<file path="config.mk">
export PLATFORM = ihp-sg13g2
export DESIGN_NAME = trig_pulse_ctrl
export DESIGN_NICKNAME = d
export VERILOG_FILES = /design/src/rtl/trig_pulse_ctrl_pkg.sv /design/src/rtl/trig_pulse_ctrl_timer.sv /design/src/rtl/trig_pulse_ctrl.sv
export SDC_FILE = /design/constraint.sdc
export NUM_CORES = 1
export LEC_CHECK = 0
export BUFFER_PORTS_ARGS = -buffer_cell sg13g2_buf_2
export CORE_AREA = 18 18 81 84
export DETAILED_ROUTE_END_ITERATION = 8
export DIE_AREA = 0 0 99 102
export PLACE_DENSITY_LB_ADDON = 0.08
export SETUP_SLACK_MARGIN = 0.4
export SLEW_MARGIN = 10
export SYNTH_ARGS = -nofsm -noshare
export SYNTH_HDL_FRONTEND = slang
export SYNTH_SLANG_ARGS = --single-unit
</file>
<file path="constraint.sdc">
create_clock -name clk -period 2.2 [get_ports clk]
set_input_delay 0.11 -clock clk [delete_from_list [all_inputs] [get_ports clk]]
set_output_delay 0.11 -clock clk [all_outputs]
set_load 0.05 [all_outputs]
</file>
<file path="src/rtl/trig_pulse_ctrl_pkg.sv">
// Shared types for the trigger pulse controller: FSM state encoding and
// the timer width helper used by the top and the timer sub-module.
package trig_pulse_ctrl_pkg;

    typedef enum logic [1:0] {
        ST_IDLE    = 2'd0,
        ST_PULSE   = 2'd1,
        ST_HOLDOFF = 2'd2,
        ST_REARM   = 2'd3
    } state_e;

    // Bits needed to hold max(pulse_len, holdoff_len)-1; never less than one.
    function automatic int tmr_width(input int pulse_len, input int holdoff_len);
        int m;
        m = (pulse_len > holdoff_len) ? pulse_len : holdoff_len;
        return (m > 1) ? $clog2(m) : 1;
    endfunction

endpackage

</file>
<file path="src/rtl/trig_pulse_ctrl_timer.sv">
// Loadable down-counter that stops at zero and reports when it is there.
module trig_timer #(
    parameter int W = 4
) (
    input  logic         clk,
    input  logic         rst_n,
    input  logic         load_i,
    input  logic [W-1:0] load_val_i,
    output logic         zero_o
);

    logic [W-1:0] cnt_q;
    logic [W-1:0] cnt_d;

    always_comb begin
        cnt_d = cnt_q;
        if (load_i) begin
            cnt_d = load_val_i;
        end else if (cnt_q != '0) begin
            cnt_d = cnt_q - W'(1);
        end
    end

    always_ff @(posedge clk or negedge rst_n) begin
        if (!rst_n) begin
            cnt_q <= '0;
        end else begin
            cnt_q <= cnt_d;
        end
    end

    assign zero_o = (cnt_q == '0);

endmodule

</file>
<file path="src/rtl/trig_pulse_ctrl.sv">
// One-shot pulse generator on rising edges of a qualified trigger, with
// retrigger holdoff, release rearm, saturating event count and overrun flag.
module trig_pulse_ctrl
    import trig_pulse_ctrl_pkg::*;
#(
    parameter int PULSE_LEN   = 8,
    parameter int HOLDOFF_LEN = 16,
    parameter int CNT_W       = 8
) (
    input  logic             clk,
    input  logic             rst_n,
    input  logic             trigger,
    input  logic             clr_cnt,
    output logic             pulse,
    output logic             busy,
    output logic [CNT_W-1:0] event_cnt,
    output logic             overrun
);

    localparam int TW = tmr_width(PULSE_LEN, HOLDOFF_LEN);
    localparam logic [TW-1:0] PULSE_LOAD   = TW'(PULSE_LEN - 1);
    localparam logic [TW-1:0] HOLDOFF_LOAD = TW'(HOLDOFF_LEN - 1);

    state_e           state_q, state_d;
    logic             trig_d_q;
    logic             pulse_q;
    logic [CNT_W-1:0] cnt_q, cnt_d;
    logic [CNT_W-1:0] cnt_base;
    logic             ovr_q, ovr_d;
    logic             rise;
    logic             accept;
    logic             overrun_edge;
    logic             tmr_load;
    logic [TW-1:0]    tmr_load_val;
    logic             tmr_zero;

    trig_timer #(.W(TW)) u_timer (
        .clk        (clk),
        .rst_n      (rst_n),
        .load_i     (tmr_load),
        .load_val_i (tmr_load_val),
        .zero_o     (tmr_zero)
    );

    assign rise         = trigger & ~trig_d_q;
    assign overrun_edge = rise & (state_q != ST_IDLE);

    always_comb begin
        state_d      = state_q;
        tmr_load     = 1'b0;
        tmr_load_val = '0;
        accept       = 1'b0;
        case (state_q)
            ST_IDLE: begin
                if (rise) begin
                    state_d      = ST_PULSE;
                    tmr_load     = 1'b1;
                    tmr_load_val = PULSE_LOAD;
                    accept       = 1'b1;
                end
            end
            ST_PULSE: begin
                if (tmr_zero) begin
                    state_d      = ST_HOLDOFF;
                    tmr_load     = 1'b1;
                    tmr_load_val = HOLDOFF_LOAD;
                end
            end
            ST_HOLDOFF: begin
                if (tmr_zero) begin
                    state_d = trigger ? ST_REARM : ST_IDLE;
                end
            end
            ST_REARM: begin
                if (!trigger) begin
                    state_d = ST_IDLE;
                end
            end
            default: state_d = ST_IDLE;
        endcase
    end

    // Clear is applied before the increment so a coincident event reads 1.
    always_comb begin
        cnt_base = clr_cnt ? '0 : cnt_q;
        cnt_d    = cnt_base;
        if (accept && (cnt_base != '1)) begin
            cnt_d = cnt_base + CNT_W'(1);
        end
        ovr_d = ovr_q;
        if (overrun_edge) begin
            ovr_d = 1'b1;
        end else if (clr_cnt) begin
            ovr_d = 1'b0;
        end
    end

    // trig_d resets high so a trigger already asserted at release is ignored.
    always_ff @(posedge clk or negedge rst_n) begin
        if (!rst_n) begin
            state_q  <= ST_IDLE;
            trig_d_q <= 1'b1;
            pulse_q  <= 1'b0;
            cnt_q    <= '0;
            ovr_q    <= 1'b0;
        end else begin
            state_q  <= state_d;
            trig_d_q <= trigger;
            pulse_q  <= (state_d == ST_PULSE);
            cnt_q    <= cnt_d;
            ovr_q    <= ovr_d;
        end
    end

    assign pulse     = pulse_q;
    assign busy      = (state_q != ST_IDLE);
    assign event_cnt = cnt_q;
    assign overrun   = ovr_q;

endmodule

</file>
After elaboration in Yosys (flattened, before gate mapping)

Cells that the tools add are included.

Bits in registers: 17
Latch bits: 0
Bits in writable memories: 0
ROM bits: 0
Input bits: 4
Output and inout port bits: 11
Word-level logic and storage cells: 42
Memories kept: 0

Add/subtract/negate cells: 2
$mul: 0
Divide/modulo/power cells: 0
Magnitude comparators: 0
Equality and inequality tests: 5
Shift operators: 0
Multiplexer cells: 19
Bitwise operators: 3
Reduce and logical (&&, ||, !) cells: 7

Operators by type and width:

| cell                | number |
|---|---|
| $mux 8              | 2 |
| $mux 4              | 3 |
| $mux 2              | 5 |
| $add 8x1->8 const B | 1 |
| $ne 8x8->1 const B  | 1 |
| $pmux 2 s4          | 1 |
| $pmux 4 s2          | 1 |
| $reduce_bool 2->1   | 3 |
| $mux 1              | 5 |
| $eq 2x1->1 const B  | 2 |
| $eq 2x2->1 const B  | 2 |
| $logic_not 4->1     | 1 |
| $reduce_bool 4->1   | 1 |
| $sub 4x1->4 const B | 1 |
| $mux 3              | 1 |
| $and 1x1->1         | 2 |
| $logic_not 2->1     | 1 |
| $pmux 1 s2          | 1 |
| $logic_and 1x1->1   | 1 |
| $not 1->1           | 1 |

Logic depth before layout (Yosys ltp)

Gate-level depths: netlist of run 1.

Depth in word-level cells: 6
Gate-level depth with buffers: 6

Cells and area by module

Synthesis of run 1 repeated with hierarchy kept, for this count alone.

Cells, all modules: 94
Area total of the unflattened synthesis: 1607.5 um^2

By module, submodules not included:

| module          | instances | cells each | area each (um^2) |
|---|---|---|---|
| trig_pulse_ctrl | 1         | 74         | 1242.8 |
| trig_timer      | 1         | 20         | 364.7 |

Worst setup path before layout of run 1

No wires, ideal clock.

Path type: register to register
From: register cnt_q[0] (netlist: event_cnt[0])
To: register cnt_q[1] (netlist: event_cnt[1])
Library setup time: 0.138 ns
Arrival: 0.935 ns
Required time: 2.062 ns
Path slack: 1.127 ns
Cell stages (with the launch flop): 5
Buffers on the path: 0
Cells stage by stage: dfrbpq_1 -> nand3_1 -> or2_1 -> or2_1 -> a221oi_1

Longest elaborated chain between the ends: 4
Elaborated cells on any way between the ends: 5

Ends and longest elaborated chain:

| what                                                                | RTL line               | source |
|---|---|---|
| start, declared                                                     | trig_pulse_ctrl.sv:27  | `logic [CNT_W-1:0] cnt_q, cnt_d;` |
| start signal, assigned                                              | trig_pulse_ctrl.sv:110 | `cnt_q <= cnt_d;` |
| $mux 8 (*)                                                          | trig_pulse_ctrl.sv:85  | `cnt_base = clr_cnt ? '0 : cnt_q;` |
| parallel branches: the longest is 2 deep, another holds $add 8x1->8 | -                      |  |
| $mux 8 (*)                                                          | trig_pulse_ctrl.sv:87  | `if (accept && (cnt_base != '1)) begin` |
| net cnt_d[1]                                                        | trig_pulse_ctrl.sv:27  |  |

Mark *: on every way through the listed nets, which the timed path passes.
A chain may end at the register's enable or synchronous reset.

Worst setup path in the final report of run 1

Same ends and word-level chain as after synthesis.

==> metrics, run 1 <==
tap cells=0; Core Area=about 4000 um^2; startpoint types=register; max-fanout violation count=0; Final Hold Vio Count=0; Ant. Diodes=0; Total GRT Usage=0.0410; row cnt=17; measured slew at the worst slew-check pin=0.258 ns; width of the die=a little under 100 um; Placed Area=between 1500 and 2000 um^2; CTS sink count=17; fmax=between 1 and 1.5 GHz; top post-synthesis cells by area=dfrbpq_1 (54%), nor4_2 (5.7%), o21ai_1 (5.3%), nand2_1 (4.7%), a21oi_1 (3.0%); Starting Density=0.382; combinational power share=0.231; Synth top area share=0.543; Final Cell Area=1710 um^2; CP Capture Type=register; H-tree Lvls=2; CTS tree=done; VDD IR max=approximately 4.6 mV; crit-path max FO=5; Slew Limit Headroom=0.897; clock tree buffer depth=2; Switching Fraction=0.277; nets=around 110; drt pass-1 iters=4; global-route wire length before repair=between 4 and 5 mm; Hold-fix buffers, CTS=0; vias=652; Worst Hold Depth=2; Sequential Power Share=0.631; setup ws final=between 1 and 1.5 ns; Pwr Density=between 500 and 600 nW/um^2; most frequent cells in the layout=buf_2 (19), dfrbpq_1 (17), nand2_1 (10); P_sw=~240 uW; synthesized area=between 1500 and 2000 um^2; CTS root buf=buf_2; CP required=between 2 and 2.5 ns; reg-to-reg setup timing slack=1.21 ns; Hold Path Class=in2reg; clock group share of total power=0.138; RSZ-0062 raised after global routing=no; FF-to-FF path depth=4; r2r endpoint=event_cnt[1]; maximum number of pins on one net before global-route repair=9; setup TNS=0 ns; antenna violations before repair=0; Hold EP=event_cnt[1]; most common cell after layout, fill and taps aside=buf_2; Seq cells post-synth=17; Die Area=between 10000 and 15000 um^2; hold path startpoint=clr_cnt; Max-Cap Viols=0; # DRC=0; Remaining Overflow, GRT=0; I/O Buffers=14; Die Height=between 100 and 150 um; WL final=between 2 and 3 mm; syn_nets=92; DR iter-0 viols=55; Power Internal=between 600 and 700 uW; RePlAce Congestion=0.469; register area share after synthesis=0.543; Routed Antenna Nets=0; Avg Inst Size Synth=around 17 um^2; Layout Skew=0.00206 ns; Ys Warns=1; Slew Viols, Final=0; worst path arrival time=between 1 and 1.5 ns; Syn Inst Count=88; Layout area overhead=11.8%; DR WL/cell=24.3 um; filler instances=approximately 250; fin crit period=0.991 ns; CP Class=reg2reg; layout cell share with drive strength beyond 1=0.216; CTS Buf Count=5; Top FF cell, synth=dfrbpq_1; vias in the first global route=about 700; area leader, netlist=dfrbpq_1; Post-CTS Setup Inserts=0; RR Startpoint=event_cnt[0]; IO Pins=15; clock transition at the registers of the reported paths=about 0.06 ns; status=completed; Clk Latency, worst-skew pair=0.19 ns; # resized after CTS=0; Distinct cells, synth=21; Vias per Instance=~6; final core utilization=0.428; setup violators final=0; fin crit share=0.450; Placement Setup Slack=roughly 1.2 ns; hpwl dp=roughly 2.1 mm; leakage=148 nW
==> layer usage <==
layer	part of all wire	global-route usage	routed length (um)	vias up
Metal5	0	0	0	-
Metal4	0.0019	0.00141	5	0
Metal3	0.40	0.0591	1060	4
Metal2	0.60	0.109	1620	287
Metal1	-	-	-	361
==> layout make-up <==
class,count,area [um^2],share of cell area
clock inverter,3,16.3,0.00952
sequential,17,833,0.486
multi-input combinational,64,644,0.376
clock buffer,5,45.4,0.0265
timing repair buffer,17,149,0.0868
inverter,5,27.2,0.0159
==> state kept, by name, indices dropped and copies added (netlist names) <==
register,cells
state_q,2
u_timer.cnt_q,4
pulse,1
overrun,1
event_cnt,8
trig_d_q,1
==> through the flow <==
| stage | std cells | hold WS, ns | power [mW] |
|---|---|---|---|
| 2_1_floorplan | 88 | 0.166 | 0.716 |
| 3_3_place_gp | 103 | 0.255 | 0.764 |
| 3_5_place_dp | 103 | 0.262 | 0.766 |
| 4_1_cts | 111 | 0.0509 | 0.887 |
| 5_1_grt | 111 | 0.0447 | 0.922 |
| 6_report | 111 | 0.0560 | 0.879 |
==> power groups by stage <==
stage          clock network, mW  logic [mW]  registers (mW)
2_1_floorplan                  0       0.129           0.587
3_3_place_gp                   0       0.204           0.560
3_5_place_dp                   0       0.204           0.562
4_1_cts                    0.126       0.207           0.554
5_1_grt                    0.137       0.222           0.563
6_report                   0.121       0.203           0.555
==> worst max path at each step <==
stage | to | depth (start not counted) | startpoint | slack [ns]
after floorplan | event_cnt[1] | 4 | event_cnt[0] | 1.13
after global placement | event_cnt[6] | 4 | state_q[1] | 1.22
after detailed placement | event_cnt[6] | 4 | state_q[1] | 1.22
after CTS | event_cnt[6] | 4 | state_q[1] | 1.21
after global routing | event_cnt[6] | 4 | event_cnt[0] | 1.11
final | event_cnt[1] | 4 | event_cnt[0] | 1.21
==> logic make-up after synthesis <==
family / share of synthesized area
AOI/OAI and AO/OA: 0.102
DFF: 0.543
xor gates and xnor gates: 0.00947
muxes: 0.0118
and+or+nand+nor: 0.297
buffers and inverters: 0.0367
==> synthesized netlist by cell type, types with 2 or more instances <==
master,number
and2_1,3
nand3_1,4
nor3_1,5
buf_4,2
nor2b_1,4
nand2_1,10
or2_1,5
nor2_1,6
a21oi_1,5
nor4_2,4
inv_1,5
o21ai_1,9
a221oi_1,2
dfrbpq_1,17
==> critical path: stages, from the launching register on <==
cell      delay [ns]
dfrbpq_1        0.23
nand3_1         0.20
or2_1           0.17
or2_1           0.13
a221oi_1        0.12
Note: power is estimated with default switching activity, not from simulation.
==> run 2, diff against run 1 <==
ABC_AREA = 1   (was unset)
clock period = 0.94 ns   (was 2.2 ns; I/O delays follow)
==> metrics, run 2 <==
status=completed; I/O Buffers=14 (unchanged); Die Area=10100 um^2 (unchanged); P_sw=660 uW (+170%); CP bufs+invs=2 (+2); max-fanout violation count=0 (unchanged); Ant. Diodes=0 (unchanged); Syn Inst Count=88 (unchanged); setup violators final=0 (unchanged); fmax=1.12 GHz (+11%); count leader, synth=nand2_1; register area=858 um^2 (+3.1%); CTS root buf=buf_2; Power Internal=1.77 mW (+180%); Sequential Power Share=0.537 (-0.094); WL final=2.87 mm (+6.6%); RSZ-0062 raised after global routing=yes; drt pass-1 iters=4 (unchanged); maximum number of pins on one net before global-route repair=9 (unchanged); measured slew at the worst slew-check pin=0.236 ns (-0.0222 ns); CP Class=reg2reg; VDD IR max=10.7 mV (+130%); area leader, netlist=dfrbpq_1; register area share after synthesis=0.569 (+0.0256); RePlAce Congestion=0.457 (-2.5%); clock transition at the registers of the reported paths=0.06 ns (about the same); Routed Antenna Nets=0 (unchanged); startpoint types=register; global-route wire length before repair=4.56 mm (+5.7%); synthesized area=1460 um^2 (-4.5%); CP max stage cell=dfrbpq_2; setup ws final=0.0483 ns (-1.16 ns); layout cell share with drive strength beyond 1=0.503 (+0.287); hpwl dp=1.78 mm (-14%); Slew Limit Headroom=0.906 (+0.00885); vias in the first global route=777 (+11%); CP Cell Sequence=inv_4, nand2_2, nor2_2, buf_1, nand2_2, nor2b_2, xnor2_1; Die Height=102 um (unchanged); Layout area overhead=58.0%; Non-Filler Instances=149 (+34%); DR iter-0 viols=48 (-13%); Final Hold Vio Count=0 (unchanged); power consumption=2.43 mW (+180%); CP Capture Type=register; most used cell, CP=nand2_2; nets=152 (+33%); Top Usage Layer GRT=Metal2; CTS tree=done; Seq cells post-synth=17 (unchanged); filler instances=220 (-13%); combinational power share=0.348 (+0.117); Placement Setup Slack=0.0317 ns (-1.19 ns); max incr delay on CP=0.20 ns (-0.03 ns); top post-synthesis cells by area=dfrbpq_1 (57%), nand2_1 (9.9%), o21ai_1 (3.1%), inv_1 (3.0%), xnor2_1 (3.0%); Hold Path Class=in2reg; tap cells=0 (unchanged); vias=749 (+15%); DR WL/cell=19.3 um (-21%); Synth top area share=0.569 (+0.0256); crit-path max FO=5 (unchanged); # DRC=0 (unchanged); CP required=1.00 ns (-1.26 ns); Ys Warns=1 (unchanged); Metal4 track utilization from global routing=0 (-0.00141); Hold WS=0.0824 ns (+0.0265 ns); Avg Inst Size Synth=16.6 um^2 (-4.5%); most frequent cells in the layout=buf_1 (26), buf_2 (14), dfrbpq_2 (14); fin crit share=0.949 (+0.498); Switching Fraction=0.272 (-0.00582); Slew Viols, Final=0 (unchanged); most common cell after layout, fill and taps aside=buf_1; CP top delay family=simple AND/OR/NAND/NOR gates; Total GRT Usage=0.0428 (+0.00177); Distinct cells, synth=21 (unchanged); GR Util Metal2=0.118 (+0.00893); dpl cells=110 (+6.8%); Multi-input gate area=628 um^2 (-2.5%); worst path arrival time=0.96 ns (-0.09 ns); Largest register FFs=8 (unchanged); top post-synthesis cells by count=nand2_1 (20), dfrbpq_1 (17), inv_1 (8); syn_nets=92 (unchanged); Clk Latency, worst-skew pair=0.19 ns (about the same); Core Area=4010 um^2 (unchanged); row cnt=17 (unchanged); clock group share of total power=0.115 (-0.023); Max-Cap Viols=0 (unchanged); Remaining Overflow, GRT=0 (unchanged); Vias per Instance=5.03 (-14%); width of the die=99 um (unchanged); Pwr Density=1050 nW/um^2 (+100%); Metal3 Use GR=0.0595 (+0.000372); leakage=126 nW (-15%); Top FF cell, synth=dfrbpq_1; IO Pins=15 (unchanged); antenna violations before repair=0 (unchanged); Layout Skew=0.00615 ns (+0.00408 ns); CTS sink count=17 (unchanged); clock tree buffer depth=2 (unchanged); fin crit period=0.892 ns (-0.0992 ns); H-tree Lvls=2 (unchanged); Starting Density=0.365 (-0.0172); CTS Buf Count=5 (unchanged)
[run 2: logic make-up after synthesis]
| logic type | share of synthesized area |
|---|---|
| AO/OA/AOI/OAI | 0.0718 |
| XOR/XNOR | 0.0397 |
| buffers and inverters | 0.0545 |
| flip-flops | 0.569 |
| AND/OR/NAND/NOR | 0.265 |
[run 2: worst register-to-register path: stages (launching register included)]
cell      delay (ns)
dfrbpq_2        0.20
inv_4           0.03
nand2_2         0.06
nor2_2          0.10
buf_1           0.10
nand2_2         0.09
nor2b_2         0.09
xnor2_1         0.10
[run 2: power by group through the flow]
| stage | Combinational (mW) | Clock, mW | Sequential (mW) |
|---|---|---|---|
| after floorplan | 0.299 | 0 | 1.39 |
| after global placement | 0.532 | 0 | 1.32 |
| after detailed placement | 0.528 | 0 | 1.32 |
| after CTS | 0.778 | 0.293 | 1.29 |
| after global routing | 0.910 | 0.330 | 1.31 |
| final | 0.846 | 0.280 | 1.30 |
[run 2: final cells by class]
cell class | count | share of cell area
flip-flops and latches | 17 | 0.371
clock inverters | 3 | 0.00706
repair buffers | 53 | 0.296
clock buffers | 5 | 0.0196
multi-input cells | 60 | 0.271
inverters | 11 | 0.0353
[run 2: worst paths after layout]
path                             startpoint               end  slack, ns  cells after the start
max in group asynchronous             rst_n      event_cnt[4]       0.54                      2
hold / removal                      clr_cnt      event_cnt[7]       0.08                      4
hold reg to reg            u_timer.cnt_q[3]  u_timer.cnt_q[3]       0.33                      2
setup reg to reg                 state_q[1]      event_cnt[3]       0.05                      7
min in group asynchronous             rst_n      event_cnt[6]       0.28                      2
setup / recovery                 state_q[1]      event_cnt[3]       0.05                      7
[run 2: timing repair]
action	in CTS	in global routing
gates resized for setup	33	20
setup endpoints to repair	27	27
hold endpoints to repair	1	1
setup buffers	25	4
hold buffers	1	1
pin swaps	15	9
[run 2: metal layers]
| metal | part of all wire | wire length, um | vias up |
|---|---|---|---|
| Metal1 | - | - | 417 |
| Metal2 | 0.62 | 1780 | 313 |
| Metal3 | 0.35 | 1010 | 19 |
| Metal4 | 0.026 | 76 | 0 |
| Metal5 | 0 | 0 | - |
[run 2: metrics by stage]
step                      utilization  area (um^2)  setup TNS [ns]
after floorplan                     -         1500        -0.00308
after global placement          0.420         1690               0
after detailed placement        0.420         1690               0
after CTS                       0.536         2150               0
after global routing            0.577         2310         -0.0635
final                           0.577         2310               0
==> run 3, diff against run 2 <==
CORE_AREA = unset   (was 18 18 81 84)
CORE_UTILIZATION = 34   (was unset)
DIE_AREA = unset   (was 0 0 99 102)
==> metrics, run 3 (synthesis gave the netlist of run 2 again) <==
CTS tree=done; DR iter-0 viols=24 (-50%); Core Area=3950 um^2 (-1.5%); CP bufs+invs=0 (-2); global-route wire length before repair=4.54 mm (-0.31%); vias=751 (+0.27%); I/O Buffers=14 (unchanged); antenna violations before repair=0 (unchanged); Routed Antenna Nets=0 (unchanged); hpwl dp=1.86 mm (+4.4%); clock tree buffer depth=2 (unchanged); setup violators final=0 (unchanged); DR WL/cell=20.2 um (+4.7%); Die Area=10100 um^2 (+0.27%); clock transition at the registers of the reported paths=0.06 ns (about the same); CP Class=reg2reg; most frequent cells in the layout=buf_1 (23), buf_2 (17), nand2_1 (15); CP required=1.01 ns (about the same); CP max stage cell=dfrbpq_2; RePlAce Congestion=0.467 (+2.1%); fin crit share=0.947 (-0.00159); Clk Latency, worst-skew pair=0.20 ns (about the same); Layout area overhead=60.2%; vias in the first global route=759 (-2.3%); fmax=1.12 GHz (+0.17%); nets=153 (+0.66%); startpoint types=register; drt pass-1 iters=4 (unchanged); WL final=3.02 mm (+5.4%); max incr delay on CP=0.21 ns (about the same); CP top delay family=simple AND/OR/NAND/NOR gates; Slew Viols, Final=0 (unchanged); filler instances=219 (-0.45%); Total GRT Usage=0.0443 (+0.00157); Pwr Density=1060 nW/um^2 (+0.56%); IO Pins=15 (unchanged); max-fanout violation count=0 (unchanged); Slew Limit Headroom=0.899 (-0.00716); status=completed; CTS root buf=buf_2; Final Hold Vio Count=0 (unchanged); Layout Skew=0.0113 ns (+0.00511 ns); Placed Area=1670 um^2 (-0.86%); leakage=121 nW (-4.4%); layout cell share with drive strength beyond 1=0.453 (-0.0500); Max-Cap Viols=0 (unchanged); tap cells=0 (unchanged); VDD IR max=8.43 mV (-21%); maximum number of pins on one net before global-route repair=9 (unchanged); RSZ-0062 raised after global routing=yes; Starting Density=0.371 (+0.00571); CP Capture Type=register; Ant. Diodes=0 (unchanged); CP Cell Sequence=nand2_2, nor2_2, and2_1, nand3_1, nor2_1, a21oi_1; crit-path max FO=4 (-1); Die Height=101 um (-1.3%); final core utilization=0.594 (+0.0173); H-tree Lvls=2 (unchanged); worst path arrival time=0.96 ns (about the same); Final Cell Area=2350 um^2 (+1.4%); width of the die=101 um (+1.6%); Hold Path Class=in2reg; Vias per Instance=5.01 (-0.40%); CTS sink count=17 (unchanged); Largest register FFs=8 (unchanged); fin crit period=0.890 ns (-0.00150 ns); measured slew at the worst slew-check pin=0.253 ns (+0.0179 ns); row cnt=16 (-1); most common cell after layout, fill and taps aside=buf_1; CTS Buf Count=5 (unchanged); Remaining Overflow, GRT=0 (unchanged); # DRC=0 (unchanged)
## run 3: cell count changes in the layout (fill, tap and decap cells not counted), moves of 3 or more
cell,change
buf_2,+3
nand2_2,-4
nor2_1,+3
nand2_1,+4
buf_1,-3
nor2_2,-3
## run 3: path summary, 6_finish.rpt
path | startpoint | endpoint | slack, ns | cells after the start
worst max-delay path | event_cnt[2] | event_cnt[6] | 0.05 | 6
worst min-delay path | clr_cnt | event_cnt[7] | 0.1 | 4
worst max register to register | event_cnt[2] | event_cnt[6] | 0.05 | 6
worst min register to register | u_timer.cnt_q[2] | u_timer.cnt_q[2] | 0.32 | 2
max in group asynchronous | rst_n | pulse | 0.54 | 2
min in group asynchronous | rst_n | state_q[1] | 0.28 | 2
## run 3: metrics by stage
step	setup WS, ns	power (mW)	cells	setup TNS (ns)	hold slack, ns
after floorplan	-0.00251	1.69	88	-0.00308	0.115
after global placement	0.0351	1.84	108	0	0.192
after detailed placement	0.0381	1.84	108	0	0.194
after CTS	0.0464	2.33	135	0	0.0139
after global routing	-0.0314	2.60	150	-0.0992	0.0878
final	0.0498	2.48	150	0	0.0964
## run 3: cell type report
cell class	count	area, um^2	share of cell area
Clock buffer	5	45.4	0.0193
Inverter	11	81.6	0.0348
Clock inverter	3	16.3	0.00696
Timing Repair Buffer	54	757	0.323
Sequential cell	17	855	0.364
Multi-Input combinational cell	60	591	0.252
## run 3: tightest hold or removal path, stage by stage
cell and delay [ns]:
buf_2 0.08, inv_8 0.04, nand2_1 0.04, o21ai_1 0.05
## run 3: metal layers
layer	GRT usage	wire length [um]	share of wire
Metal2	0.108	1720	0.57
Metal3	0.0735	1280	0.42
Metal4	0	25	0.0083
Metal5	0	0	0
## run 3: report_power, final
part           internal (mW)  switching (mW)  total, mW
Clock                  0.115           0.179      0.295
Combinational          0.471           0.418      0.889
Sequential              1.23          0.0666       1.29
## run 3: what timing repair did
action                                 in CTS  in global routing
endpoints found under the hold margin       1                  1
gates resized for setup                    34                 15
pin swaps                                   7                 17
setup endpoints to repair                  27                 27
setup buffers                              18                 14
hold buffers                                1                  1
